[src/rtl/apb_rr_arbiter_if.sv]
// APB bundle shared by the two upstream requesters (s_*) and the single downstream port (m_*).
// The master modport is the arbiter's view; slave is the environment's view.
interface apb_rr_arbiter_if #(
  parameter int ADDR_W = 32,
  parameter int DATA_W = 32
);
  logic [1:0]             s_psel;
  logic [1:0]             s_penable;
  logic [1:0]             s_pwrite;
  logic [1:0][ADDR_W-1:0] s_paddr;
  logic [1:0][DATA_W-1:0] s_pwdata;
  logic [1:0]             s_pready;
  logic [DATA_W-1:0]      s_prdata;
  logic                   s_pslverr;

  logic                   m_psel;
  logic                   m_penable;
  logic                   m_pwrite;
  logic [ADDR_W-1:0]      m_paddr;
  logic [DATA_W-1:0]      m_pwdata;
  logic [DATA_W-1:0]      m_prdata;
  logic                   m_pready;
  logic                   m_pslverr;

  modport master (
    input  s_psel, s_penable, s_pwrite, s_paddr, s_pwdata,
    output s_pready, s_prdata, s_pslverr,
    output m_psel, m_penable, m_pwrite, m_paddr, m_pwdata,
    input  m_prdata, m_pready, m_pslverr
  );

  modport slave (
    output s_psel, s_penable, s_pwrite, s_paddr, s_pwdata,
    input  s_pready, s_prdata, s_pslverr,
    input  m_psel, m_penable, m_pwrite, m_paddr, m_pwdata,
    output m_prdata, m_pready, m_pslverr
  );
endinterface

[src/rtl/apb_rr_arbiter.sv]
// Two-requester round-robin APB arbiter driving one downstream APB port.
// Optional ACCESS timeout abort is enabled by defining APB_ARB_TIMEOUT_EN.
module apb_rr_arbiter #(
  parameter int ADDR_W      = 32,
  parameter int DATA_W      = 32,
  parameter int TIMEOUT_CYC = 256
) (
  input  logic                clk,
  input  logic                rst,
  apb_rr_arbiter_if.master    bus,
  output logic                grant,
  output logic                busy
);

  typedef enum logic [1:0] {ST_IDLE, ST_SETUP, ST_ACCESS} state_t;

  state_t            r_state;
  state_t            w_state_nx;
  logic              r_grant;
  logic              r_last;
  logic              r_abandon;
  logic              r_mwrite;
  logic [ADDR_W-1:0] r_maddr;
  logic [DATA_W-1:0] r_mwdata;

  logic              w_win;
  logic              w_start;
  logic              w_done;
  logic              w_abort;
  logic              w_owner_ok;
  logic              w_tmo;

`ifdef APB_ARB_TIMEOUT_EN
  localparam int CNT_W = $clog2(TIMEOUT_CYC) + 1;
  logic [CNT_W-1:0] r_tcnt;

  assign w_tmo = (r_tcnt == CNT_W'(TIMEOUT_CYC - 1));

  always_ff @(posedge clk or posedge rst) begin
    if (rst) begin
      r_tcnt <= '0;
    end else if (r_state == ST_SETUP) begin
      r_tcnt <= '0;
    end else if (r_state == ST_ACCESS && !bus.m_pready) begin
      r_tcnt <= r_tcnt + 1'b1;
    end
  end

  logic w_unused;
  assign w_unused = ^bus.s_penable;
`else
  assign w_tmo = 1'b0;

  logic w_unused;
  assign w_unused = ^{bus.s_penable, (TIMEOUT_CYC == 0)};
`endif

  // Contention goes to whoever was not served last; a lone request simply wins.
  assign w_win      = (bus.s_psel == 2'b11) ? ~r_last : bus.s_psel[1];
  // A requester that let go of psel mid-transfer no longer wants the response.
  assign w_owner_ok = bus.s_psel[r_grant] & ~r_abandon;

  always_ff @(posedge clk or posedge rst) begin
    if (rst) begin
      r_state <= ST_IDLE;
    end else begin
      r_state <= w_state_nx;
    end
  end

  always_comb begin
    w_state_nx    = r_state;
    w_start       = 1'b0;
    w_done        = 1'b0;
    w_abort       = 1'b0;
    bus.s_pready  = 2'b00;
    bus.s_prdata  = '0;
    bus.s_pslverr = 1'b0;
    case (r_state)
      ST_IDLE: begin
        if (|bus.s_psel) begin
          w_start    = 1'b1;
          w_state_nx = ST_SETUP;
        end
      end
      ST_SETUP: w_state_nx = ST_ACCESS;
      ST_ACCESS: begin
        if (bus.m_pready) begin
          w_done     = 1'b1;
          w_state_nx = ST_IDLE;
        end else if (w_tmo) begin
          w_abort    = 1'b1;
          w_state_nx = ST_IDLE;
        end
      end
      default: w_state_nx = ST_IDLE;
    endcase
    if ((w_done || w_abort) && w_owner_ok) begin
      bus.s_pready[r_grant] = 1'b1;
      if (w_done) begin
        bus.s_prdata  = bus.m_prdata;
        bus.s_pslverr = bus.m_pslverr;
      end else begin
        bus.s_pslverr = 1'b1;
      end
    end
  end

  always_ff @(posedge clk or posedge rst) begin
    if (rst) begin
      r_grant   <= 1'b0;
      r_last    <= 1'b1;
      r_abandon <= 1'b0;
      r_mwrite  <= 1'b0;
      r_maddr   <= '0;
      r_mwdata  <= '0;
    end else begin
      if (w_start) begin
        r_grant   <= w_win;
        r_maddr   <= bus.s_paddr[w_win];
        r_mwrite  <= bus.s_pwrite[w_win];
        r_mwdata  <= bus.s_pwdata[w_win];
        r_abandon <= 1'b0;
      end else if (r_state != ST_IDLE && !bus.s_psel[r_grant]) begin
        r_abandon <= 1'b1;
      end
      if (w_done || w_abort) begin
        r_last <= r_grant;
      end
    end
  end

  assign bus.m_psel    = (r_state != ST_IDLE);
  assign bus.m_penable = (r_state == ST_ACCESS);
  assign bus.m_paddr   = r_maddr;
  assign bus.m_pwrite  = r_mwrite;
  assign bus.m_pwdata  = r_mwdata;
  assign grant         = r_grant;
  assign busy          = (r_state != ST_IDLE);

endmodule

[src/flat_wrapper.sv]
// flat-port wrapper written by rule: the top's interface ports become plain ports
module apb_rr_arbiter_flat 
#(
  parameter int ADDR_W      = 32,
  parameter int DATA_W      = 32,
  parameter int TIMEOUT_CYC = 256
)
  (clk, rst, grant, busy, bus_s_psel, bus_s_penable, bus_s_pwrite, bus_s_paddr, bus_s_pwdata, bus_s_pready, bus_s_prdata, bus_s_pslverr, bus_m_psel, bus_m_penable, bus_m_pwrite, bus_m_paddr, bus_m_pwdata, bus_m_prdata, bus_m_pready, bus_m_pslverr);
  apb_rr_arbiter_if #(.ADDR_W(ADDR_W), .DATA_W(DATA_W)) bus_i ();
  input  logic clk;
  input  logic rst;
  output logic grant;
  output logic busy;
  input wire logic [$bits(bus_i.s_psel)-1:0] bus_s_psel;
  input wire logic [$bits(bus_i.s_penable)-1:0] bus_s_penable;
  input wire logic [$bits(bus_i.s_pwrite)-1:0] bus_s_pwrite;
  input wire logic [$bits(bus_i.s_paddr)-1:0] bus_s_paddr;
  input wire logic [$bits(bus_i.s_pwdata)-1:0] bus_s_pwdata;
  output wire logic [$bits(bus_i.s_pready)-1:0] bus_s_pready;
  output wire logic [$bits(bus_i.s_prdata)-1:0] bus_s_prdata;
  output wire logic [$bits(bus_i.s_pslverr)-1:0] bus_s_pslverr;
  output wire logic [$bits(bus_i.m_psel)-1:0] bus_m_psel;
  output wire logic [$bits(bus_i.m_penable)-1:0] bus_m_penable;
  output wire logic [$bits(bus_i.m_pwrite)-1:0] bus_m_pwrite;
  output wire logic [$bits(bus_i.m_paddr)-1:0] bus_m_paddr;
  output wire logic [$bits(bus_i.m_pwdata)-1:0] bus_m_pwdata;
  input wire logic [$bits(bus_i.m_prdata)-1:0] bus_m_prdata;
  input wire logic [$bits(bus_i.m_pready)-1:0] bus_m_pready;
  input wire logic [$bits(bus_i.m_pslverr)-1:0] bus_m_pslverr;
  assign bus_i.s_psel = bus_s_psel;
  assign bus_i.s_penable = bus_s_penable;
  assign bus_i.s_pwrite = bus_s_pwrite;
  assign bus_i.s_paddr = bus_s_paddr;
  assign bus_i.s_pwdata = bus_s_pwdata;
  assign bus_s_pready = bus_i.s_pready;
  assign bus_s_prdata = bus_i.s_prdata;
  assign bus_s_pslverr = bus_i.s_pslverr;
  assign bus_m_psel = bus_i.m_psel;
  assign bus_m_penable = bus_i.m_penable;
  assign bus_m_pwrite = bus_i.m_pwrite;
  assign bus_m_paddr = bus_i.m_paddr;
  assign bus_m_pwdata = bus_i.m_pwdata;
  assign bus_i.m_prdata = bus_m_prdata;
  assign bus_i.m_pready = bus_m_pready;
  assign bus_i.m_pslverr = bus_m_pslverr;
  apb_rr_arbiter #(.ADDR_W(ADDR_W), .DATA_W(DATA_W), .TIMEOUT_CYC(TIMEOUT_CYC)) u_core (.clk(clk), .rst(rst), .bus(bus_i), .grant(grant), .busy(busy));
endmodule
[config.mk]
export PLATFORM = ihp-sg13g2
export DESIGN_NAME = apb_rr_arbiter_flat
export DESIGN_NICKNAME = d
export VERILOG_FILES = /design/src/rtl/apb_rr_arbiter_if.sv /design/src/rtl/apb_rr_arbiter.sv /design/src/flat_wrapper.sv
export SDC_FILE = /design/constraint.sdc
export NUM_CORES = 1
export LEC_CHECK = 0
export BUFFER_PORTS_ARGS = -buffer_cell sg13g2_buf_1
export CAP_MARGIN = 20
export CORE_UTILIZATION = 48
export DETAILED_ROUTE_END_ITERATION = 10
export PLACE_DENSITY = 0.95
export SLEW_MARGIN = 10
export SYNTH_ARGS = -nofsm -noshare
export SYNTH_HDL_FRONTEND = slang
export SYNTH_SLANG_ARGS = --single-unit
[constraint.sdc]
create_clock -name clk -period 2 [get_ports clk]
set_clock_uncertainty 0.05 [all_clocks]
set_input_delay 0.4 -clock clk [delete_from_list [all_inputs] [get_ports clk]]
set_output_delay 0.4 -clock clk [all_outputs]
set_load 0.1 [all_outputs]
==> flow_summary.toml, run 1 <==
[outcome]
status = "finished, violations left"
violations = "max-fanout violations"

[routing]
drcViolationCount = 0
initialDrtViolationCount = 399
vias = 5197
wire_per_inst_um = 27.9
drtAntennaViolNets = 0
first_pass_iters = 4
via_per_inst = 5.96
wl_um = 24300

[floorplan]
die_y_um = 167
dieWidth_um = 167
taps = 0
core-area_mm2 = 0.0168
die-area_mm2 = 0.0278
io_pins = 274
initial_utilization = 0.494
fp-row-count = 34

[clock_network]
cts_setup_buffers = 0
cts_made_buffers = 17
cts_max_level = 4
cts_sinks = 70
clkLatencyLatePin_ps = 330
cts_tree = "built"
cts.path.max_buffers = 2
cts_root_buf = "buf_4"
cts.clk_slew.worst_paths_ps = 30

[setup_path]
r2r_cells = 7
r2r_start = "u_core.r_state[0]"
end_kind = "output port"
crit_arrival_ps = 1360
path_class = "reg -> out"
r2r_end = "u_core.bus.m_paddr[1]"
critPathLaunchType = "flip-flop"
critPathRequiredTime_ps = 1550
crit_path_max_fanout = 8
r2r_slack_ps = 530

[grt]
grt_max_degree = 17
first_global_vias = 5284
grt_overflow = 0
grt_usage = 0.118
grt_pass1_wl_um = 37200
antenna_found_initial = 0

[finish]
n_fill_cell = 800
fin_area_mm2 = 0.0113
ff_latch_area_mm2 = 0.00343
diodes = 0
drive_gt1_frac = 0.0917
area_growth_pct = 35.5
final_nets = 1034
multiInputGateArea_mm2 = 0.00383
finalNonFillerCells = 872

[synthesis]
synth.yosys.warnings = 1
netlist.area_leader.share = 0.413
syn_area_mm2 = 0.00831
synthTopCellsByCount = "a21oi_1, and2_1, dfrbpq_1"
synth_cell_types = 23
syn_avg_cell_area_um2 = 15.8
synth_area_leaders = "dfrbpq_1, a21oi_1, a221oi_1, and2_1, o21ai_1"
ys_seq_elements = 70
ys.flop_type = "dfrbpq_1"
seq_area_frac_synth = 0.413
synth_cells = 526
synthesis.nets = 696
yosysTopAreaCell = "dfrbpq_1"
synth.most_common_cell = "a21oi_1"

[placement]
gp_congestion = 0.601
place_area_mm2 = 0.0108
portBuffers = 271
pre_cts_slack_ps = 158
dp_hpwl_um = 20600
dp_cells = 845

[sta]
maxSlewHeadroom = 0.815
rsz0062_at_grt = "no"
fmax_ghz = 0.551
slew_viol_final = 0
tightest_slew_ps = 465
setup_tns_ps = 0
setup_violations = 0
fin_ws_ps = 186
hold_violations = 0
drv_fanout = 1
fin_crit_sh = 0.907
fin_crit_ps = 1810

[power_and_ir_drop]
p_sw_mw = 4.32
comb_power_share = 0.527
power_density_mw_per_mm2 = 768
p_int_mw = 4.33
p_leak_nw = 446
swShare = 0.499
p_clk_frac = 0.117
ir_drop_uv = 7540
pwr-share-seq = 0.355
power_mw = 8.65

[job]
max_cap_violations = 0

[worst_hold_path]
hold_depth = 3
hold_path_class = "in -> reg"
hold_start = "bus_s_paddr[18]"
worst_hold_path.endpoint = "u_core.bus.m_paddr[18]"
[final cells by class]
type                       instances  area share
clock buffer                      17      0.0348
clock inverter                    10     0.00483
inverter                           7     0.00435
multi-input combinational        378       0.340
sequential                        70       0.304
timing repair buffer             390       0.312
[layer usage]
metal / routed length [um] / vias up / GRT usage
Metal2: 12800 / 2344 / 0.302
Metal4: 912 / 4 / 0.00246
Metal1: - / 2668 / -
Metal5: 51 / - / 0.000757
Metal3: 10500 / 181 / 0.180
[worst max path at each step]
stage / from / to / slack (ps) / cells after the start
after global routing: u_core.r_state[1] / bus_s_prdata[0] / 60 / 6
after global placement: bus_s_psel[0] / bus_s_prdata[24] / 180 / 7
after CTS: u_core.r_state[1] / bus_s_prdata[0] / 70 / 6
after floorplan: rst / u_core.bus.m_paddr[0] / 120 / 1
after detailed placement: bus_s_psel[0] / bus_s_prdata[0] / 160 / 7
final: u_core.r_state[1] / bus_s_prdata[17] / 190 / 6
[cell families (layout without fill, tap and decap cells)]
group | count (synthesis) | in the layout | synth area share
and+or+nand+nor | 113 | 113 | 0.126
buffers and inverters | 78 | 424 | 0.128
muxes | 1 | 1 | 0.00240
AOI/OAI and AO/OA | 264 | 264 | 0.331
DFF | 70 | 70 | 0.413
[flip-flops by register name, indices dropped and copies added, names as in the netlist]
signal,cells
u_core.grant,1
u_core.r_abandon,1
u_core.bus.m_paddr,32
u_core.r_state,2
u_core.r_last,1
u_core.bus.m_pwdata,32
u_core.bus.m_pwrite,1
[stage by stage]
step	utilization	hold WS, ps
finish	0.669	184
global route	0.669	162
CTS	0.668	166
detailed placement	0.642	222
global placement	0.642	218
floorplan	-	230
[power by group through the flow]
stage | logic, mW | clock network [mW] | registers, mW
after global placement | 4.47 | 0 | 3.06
after global routing | 4.81 | 1.09 | 3.12
final | 4.56 | 1.01 | 3.07
after CTS | 4.55 | 1.03 | 3.07
after detailed placement | 4.54 | 0 | 3.08
after floorplan | 1.54 | 0 | 5.24
[what timing repair did]
| action | CTS | global route |
|---|---|---|
| hold buffers | 0 | 0 |
| gates resized for setup | 0 | 3 |
| endpoints found under the setup margin | 0 | 16 |
[placed cells by master, fill, tap and decap left out, drive strengths merged, types with 2 or more instances in the layout]
cell | netlist | routed
nand2b | 2 | 2
nand2 | 2 | 2
nor2b | 2 | 2
buf | 71 | 407
a21oi | 130 | 130
inv | 7 | 17
o21ai | 69 | 69
and2 | 101 | 101
dfrbpq | 70 | 70
a221oi | 65 | 65
[critical path: stages, from the launching register on]
cell	delay [ps]
dfrbpq_1	220
nor2b_2	150
and4_1	180
buf_2	120
buf_2	130
and2_1	120
buf_8	110
(Power assumes the default switching activity.)
==> run 2, diff against run 1 <==
--- a/config.mk
+++ b/config.mk
@@ -9,6 +9,7 @@
 export CAP_MARGIN = 20
 export CORE_UTILIZATION = 48
 export DETAILED_ROUTE_END_ITERATION = 10
+export MAX_ROUTING_LAYER = Metal4
 export PLACE_DENSITY = 0.95
 export SLEW_MARGIN = 10
 export SYNTH_ARGS = -nofsm -noshare
==> run 2 against run 1 <==
  * The run still ends with max-fanout violations unresolved
  * Power is essentially flat
  * Clock-buffer cell count unchanged
  * Register-to-register slack hardly changed
  * Sequential share of layout area stayed put
  * Sequential power is essentially flat
  * Routed wire length hardly changed
  * Via count decreased by 0.90%
  * Global-route usage rose by 4.6 points
  * Cell count unchanged
  * Final area did not move
  * Sequential cell count is the same
  * Worst setup slack improved by 3.6 ps
  * Critical path type unchanged
  * Critical endpoint unchanged
==> flow_summary.toml, run 2 (same netlist as run 1, synthesis figures left out) <==
[routing]
first_pass_iters = 4
wl_um = 24300
initialDrtViolationCount = 362
via_per_inst = 5.91
vias = 5150
drtAntennaViolNets = 0
wire_per_inst_um = 27.9
drcViolationCount = 0

[setup_path]
path_class = "reg -> out"
endpoint = "bus_s_prdata[17]"
r2r_cells = 7
critPathLaunchType = "flip-flop"
crit_path_max_fanout = 8
r2r_end = "u_core.bus.m_paddr[1]"
crit_start = "u_core.r_state[1]"
r2r_start = "u_core.r_state[0]"
critPathRequiredTime_ps = 1550
r2r_slack_ps = 540
end_kind = "output port"
crit_arrival_ps = 1360

[clock_network]
hold_buffers = 0
cts.clk_slew.worst_paths_ps = 30
cts_setup_buffers = 0
clkLatencyLatePin_ps = 330
cts_root_buf = "buf_4"
cts-resized-gates = 0
cts_max_level = 4
cts.path.max_buffers = 2
cts_tree = "built"
cts_made_buffers = 17
cts_sinks = 70

[power_and_ir_drop]
p_leak_nw = 446
p_clk_frac = 0.117
p_sw_mw = 4.31
power_density_mw_per_mm2 = 767
p_int_mw = 4.33
comb_power_share = 0.528
pwr-share-seq = 0.355
ir_drop_uv = 7540
swShare = 0.498

[sta]
drv_fanout = 1
setup_violations = 0
whs_ps = 185
fin_crit_sh = 0.905
fin_ws_ps = 189
setup_tns_ps = 0
tightest_slew_ps = 466
fmax_ghz = 0.552
hold_violations = 0
rsz0062_at_grt = "no"
slew_viol_final = 0
maxSlewHeadroom = 0.814
fin_crit_ps = 1810

[placement]
pre_cts_slack_ps = 158
dp_hpwl_um = 20600
dp_cells = 845
portBuffers = 271
gp_congestion = 0.757

[floorplan]
core-area_mm2 = 0.0168
fp-row-count = 34
dieWidth_um = 167
io_pins = 274
initial_utilization = 0.494
die_y_um = 167
die-area_mm2 = 0.0278
taps = 0

[finish]
finalNonFillerCells = 872
diodes = 0
n_fill_cell = 800
fin_util = 0.669
area_growth_pct = 35.5
final_nets = 1034
final_common_cell = "buf_1"
drive_gt1_frac = 0.0917
final_cell_mix = "buf_1, a21oi_1, and2_1"

[worst_hold_path]
hold_path_class = "in -> reg"

[grt]
grt_pass1_wl_um = 37200
grt_max_degree = 17
grt_overflow = 0
antenna_found_initial = 0
first_global_vias = 5299
grt_usage = 0.163

[outcome]
violations = "max-fanout violations"
status = "finished, violations left"

[job]
max_cap_violations = 0
run 2: cell counts in the layout (fill, tap and decap cells not counted):
Identical to the previous run, type by type.
run 2: cell type report:
type / count / area [um2] / area share
repair buffers: 390 / 3510 / 0.312
inverters: 7 / 49.0 / 0.00435
flip-flops and latches: 70 / 3430 / 0.304
clock inverters: 10 / 54.4 / 0.00483
clock buffers: 17 / 392 / 0.0348
multi-input cells: 378 / 3830 / 0.340
run 2: metrics by stage:
stage                     area [um2]  total power [mW]
after floorplan                 8320              6.78
after global placement         10800              7.53
after detailed placement       10800              7.63
after CTS                      11300              8.65
after global routing           11300              9.01
final                          11300              8.64
run 2: power by group through the flow:
stage,Combinational (mW),Clock (mW),Sequential (mW)
2_1_floorplan,1.54,0,5.24
3_3_place_gp,4.47,0,3.06
3_5_place_dp,4.54,0,3.08
4_1_cts,4.55,1.03,3.07
5_1_grt,4.81,1.09,3.12
6_report,4.56,1.01,3.07
run 2: worst min-delay path by stage:
| stage | from | end | slack [ps] | cells after the start |
|---|---|---|---|---|
| 2_1_floorplan | u_core.r_last | u_core.r_last | 230 | 2 |
| 3_3_place_gp | u_core.bus.m_pwdata[14] | u_core.bus.m_pwdata[14] | 220 | 2 |
| 3_5_place_dp | u_core.bus.m_paddr[26] | u_core.bus.m_paddr[26] | 220 | 2 |
| 4_1_cts | bus_s_paddr[4] | u_core.bus.m_paddr[4] | 170 | 3 |
| 6_report | bus_s_paddr[18] | u_core.bus.m_paddr[18] | 190 | 3 |
| 5_1_grt | bus_s_pwdata[25] | u_core.bus.m_pwdata[25] | 160 | 3 |
run 2: layer usage:
layer,vias up,share of wire,GRT usage,routed length [um]
Metal5,-,0,-,0
Metal3,159,0.43,0.181,10500
Metal2,2321,0.53,0.301,12900
Metal4,0,0.036,0.00246,864
Metal1,2670,-,-,-
run 2: worst max-delay path, cell delays in order (launching register included):
cell and delay [ps]:
dfrbpq_1 220, nor2b_2 150, and4_1 180, buf_2 120, buf_2 130, and2_1 120, buf_8 110
==> run 3, diff against run 2 <==
--- a/config.mk
+++ b/config.mk
@@ -5,12 +5,12 @@
 export SDC_FILE = /design/constraint.sdc
 export NUM_CORES = 1
 export LEC_CHECK = 0
-export BUFFER_PORTS_ARGS = -buffer_cell sg13g2_buf_1
 export CAP_MARGIN = 20
-export CORE_UTILIZATION = 48
+export CORE_UTILIZATION = 64
 export DETAILED_ROUTE_END_ITERATION = 10
+export DONT_BUFFER_PORTS = 1
 export MAX_ROUTING_LAYER = Metal4
-export PLACE_DENSITY = 0.95
+export PLACE_DENSITY = 0.83
 export SLEW_MARGIN = 10
 export SYNTH_ARGS = -nofsm -noshare
 export SYNTH_HDL_FRONTEND = slang
==> run 3 against run 2 <==
  * The flow still finishes with violations (max-fanout violations)
  * Critical path type unchanged
  * Largest power group is now registers
  * Worst setup slack got worse by 70 ps
  * Clock power about the same
  * Clock-buffer cell count stayed put
==> flow_summary.toml, run 3 (same netlist as run 1, synthesis figures left out) <==
[sta]
hold_violations = 0
fin_crit_sh = 0.941
fin_ws_ps = 119
maxSlewHeadroom = 0.811
tightest_slew_ps = 475
drv_fanout = 1
rsz0062_at_grt = "no"
setup_tns_ps = 0
fin_crit_ps = 1880
fmax_ghz = 0.532
setup_violations = 0
slew_viol_final = 0

[setup_path]
critPathLaunchType = "flip-flop"
crit_arrival_ps = 1430
critPathMostFrequentCell = "buf_8"
crit_path_max_fanout = 8
slowest_delay_ps = 220
crit_chain = "mux2_2 > and4_2 > buf_8 > buf_2 > buf_4 > and2_1 > buf_8"
critPathRequiredTime_ps = 1550
critPathTopFamily = "buffers and inverters"
end_kind = "output port"
critPathBufInv = 4
slowest_stage = "and4_2"
path_class = "reg -> out"

[grt]
grt_overflow = 0
antenna_found_initial = 0
grt_max_degree = 70
grt_use_metal2 = 0.342
grt_pass1_wl_um = 32500
use_metal3 = 0.196
first_global_vias = 4412
grt_usage = 0.182
grt-busiest-layer = "Metal2"
use_metal4 = 0.00478

[finish]
diodes = 0
drive_gt1_frac = 0.108
final_common_cell = "a21oi_1"
fin_area_mm2 = 0.00938
area_growth_pct = 12.9
final_nets = 791
n_fill_cell = 534
fin_util = 0.756
final_cell_mix = "a21oi_1, buf_1, and2_1"

[floorplan]
core-area_mm2 = 0.0124
dieWidth_um = 149
taps = 0
die_y_um = 149
die-area_mm2 = 0.0222
initial_utilization = 0.669
fp-row-count = 29
io_pins = 274

[clock_network]
clkLatencyLatePin_ps = 320
cts_root_buf = "buf_4"
cts.clk_slew.worst_paths_ps = 30
cts_max_level = 4
cts.path.max_buffers = 2
hold_buffers = 0
cts_sinks = 70
cts_made_buffers = 17
cts_setup_buffers = 0
cts_tree = "built"

[routing]
wire_per_inst_um = 35.5
drtAntennaViolNets = 0
via_per_inst = 7.29
wl_um = 22300
vias = 4584
first_pass_iters = 4
initialDrtViolationCount = 356
drcViolationCount = 0

[job]
max_cap_violations = 0

[outcome]
violations = "max-fanout violations"
status = "finished, violations left"

[placement]
dp_hpwl_um = 18400
pre_cts_slack_ps = 163
gp_congestion = 0.831
place_area_mm2 = 0.00893
portBuffers = 0

[worst_hold_path]
hold_path_class = "in -> reg"

[power_and_ir_drop]
ir_drop_uv = 10400
p_leak_nw = 266
power_density_mw_per_mm2 = 880
## run 3: changes by cell type in the layout (fill, tap and decap cells not counted), sizes merged
cell and change:
buf -243
## run 3: per-stage QoR
step	total power [mW]	cells	hold slack, ps
6_report	8.26	629	135
5_1_grt	8.57	629	110
4_1_cts	8.26	629	122
3_5_place_dp	7.25	602	254
3_3_place_gp	7.15	602	241
2_1_floorplan	6.78	526	230
## run 3: repair_timing
item	CTS	global route
pin swaps	0	0
endpoints found under the setup margin	1	12
gates resized for setup	1	4
## run 3: layer usage
layer,wire (um),up-vias
Metal1,-,2181
Metal2,11600,2168
Metal3,9510,235
Metal4,1160,0
Metal5,0,-
## run 3: cell type report
| cell class | count | area, um2 | share of cell area |
|---|---|---|---|
| sequential | 70 | 3430 | 0.366 |
| multi-input combinational | 378 | 3830 | 0.408 |
| clock inverter | 10 | 54.4 | 0.00580 |
| clock buffer | 17 | 392 | 0.0418 |
| inverter | 7 | 49.0 | 0.00522 |
| timing repair buffer | 147 | 1630 | 0.174 |
## run 3: worst paths after layout
path	startpoint	to	slack, ps	depth (start not counted)
min reg2reg	u_core.r_state[1]	u_core.r_state[1]	240	1
min in group asynchronous	rst	u_core.r_last	270	1
max in group asynchronous	rst	u_core.bus.m_paddr[12]	1130	3
max	u_core.grant	bus_s_prdata[5]	120	7
min	bus_s_paddr[21]	u_core.bus.m_paddr[21]	140	2
max reg2reg	u_core.r_state[0]	u_core.bus.m_pwdata[2]	530	7
## run 3: power breakdown
group	switching (mW)	internal, mW
Combinational	1.26	0.634
Clock	0.386	0.616
Sequential	2.53	2.84
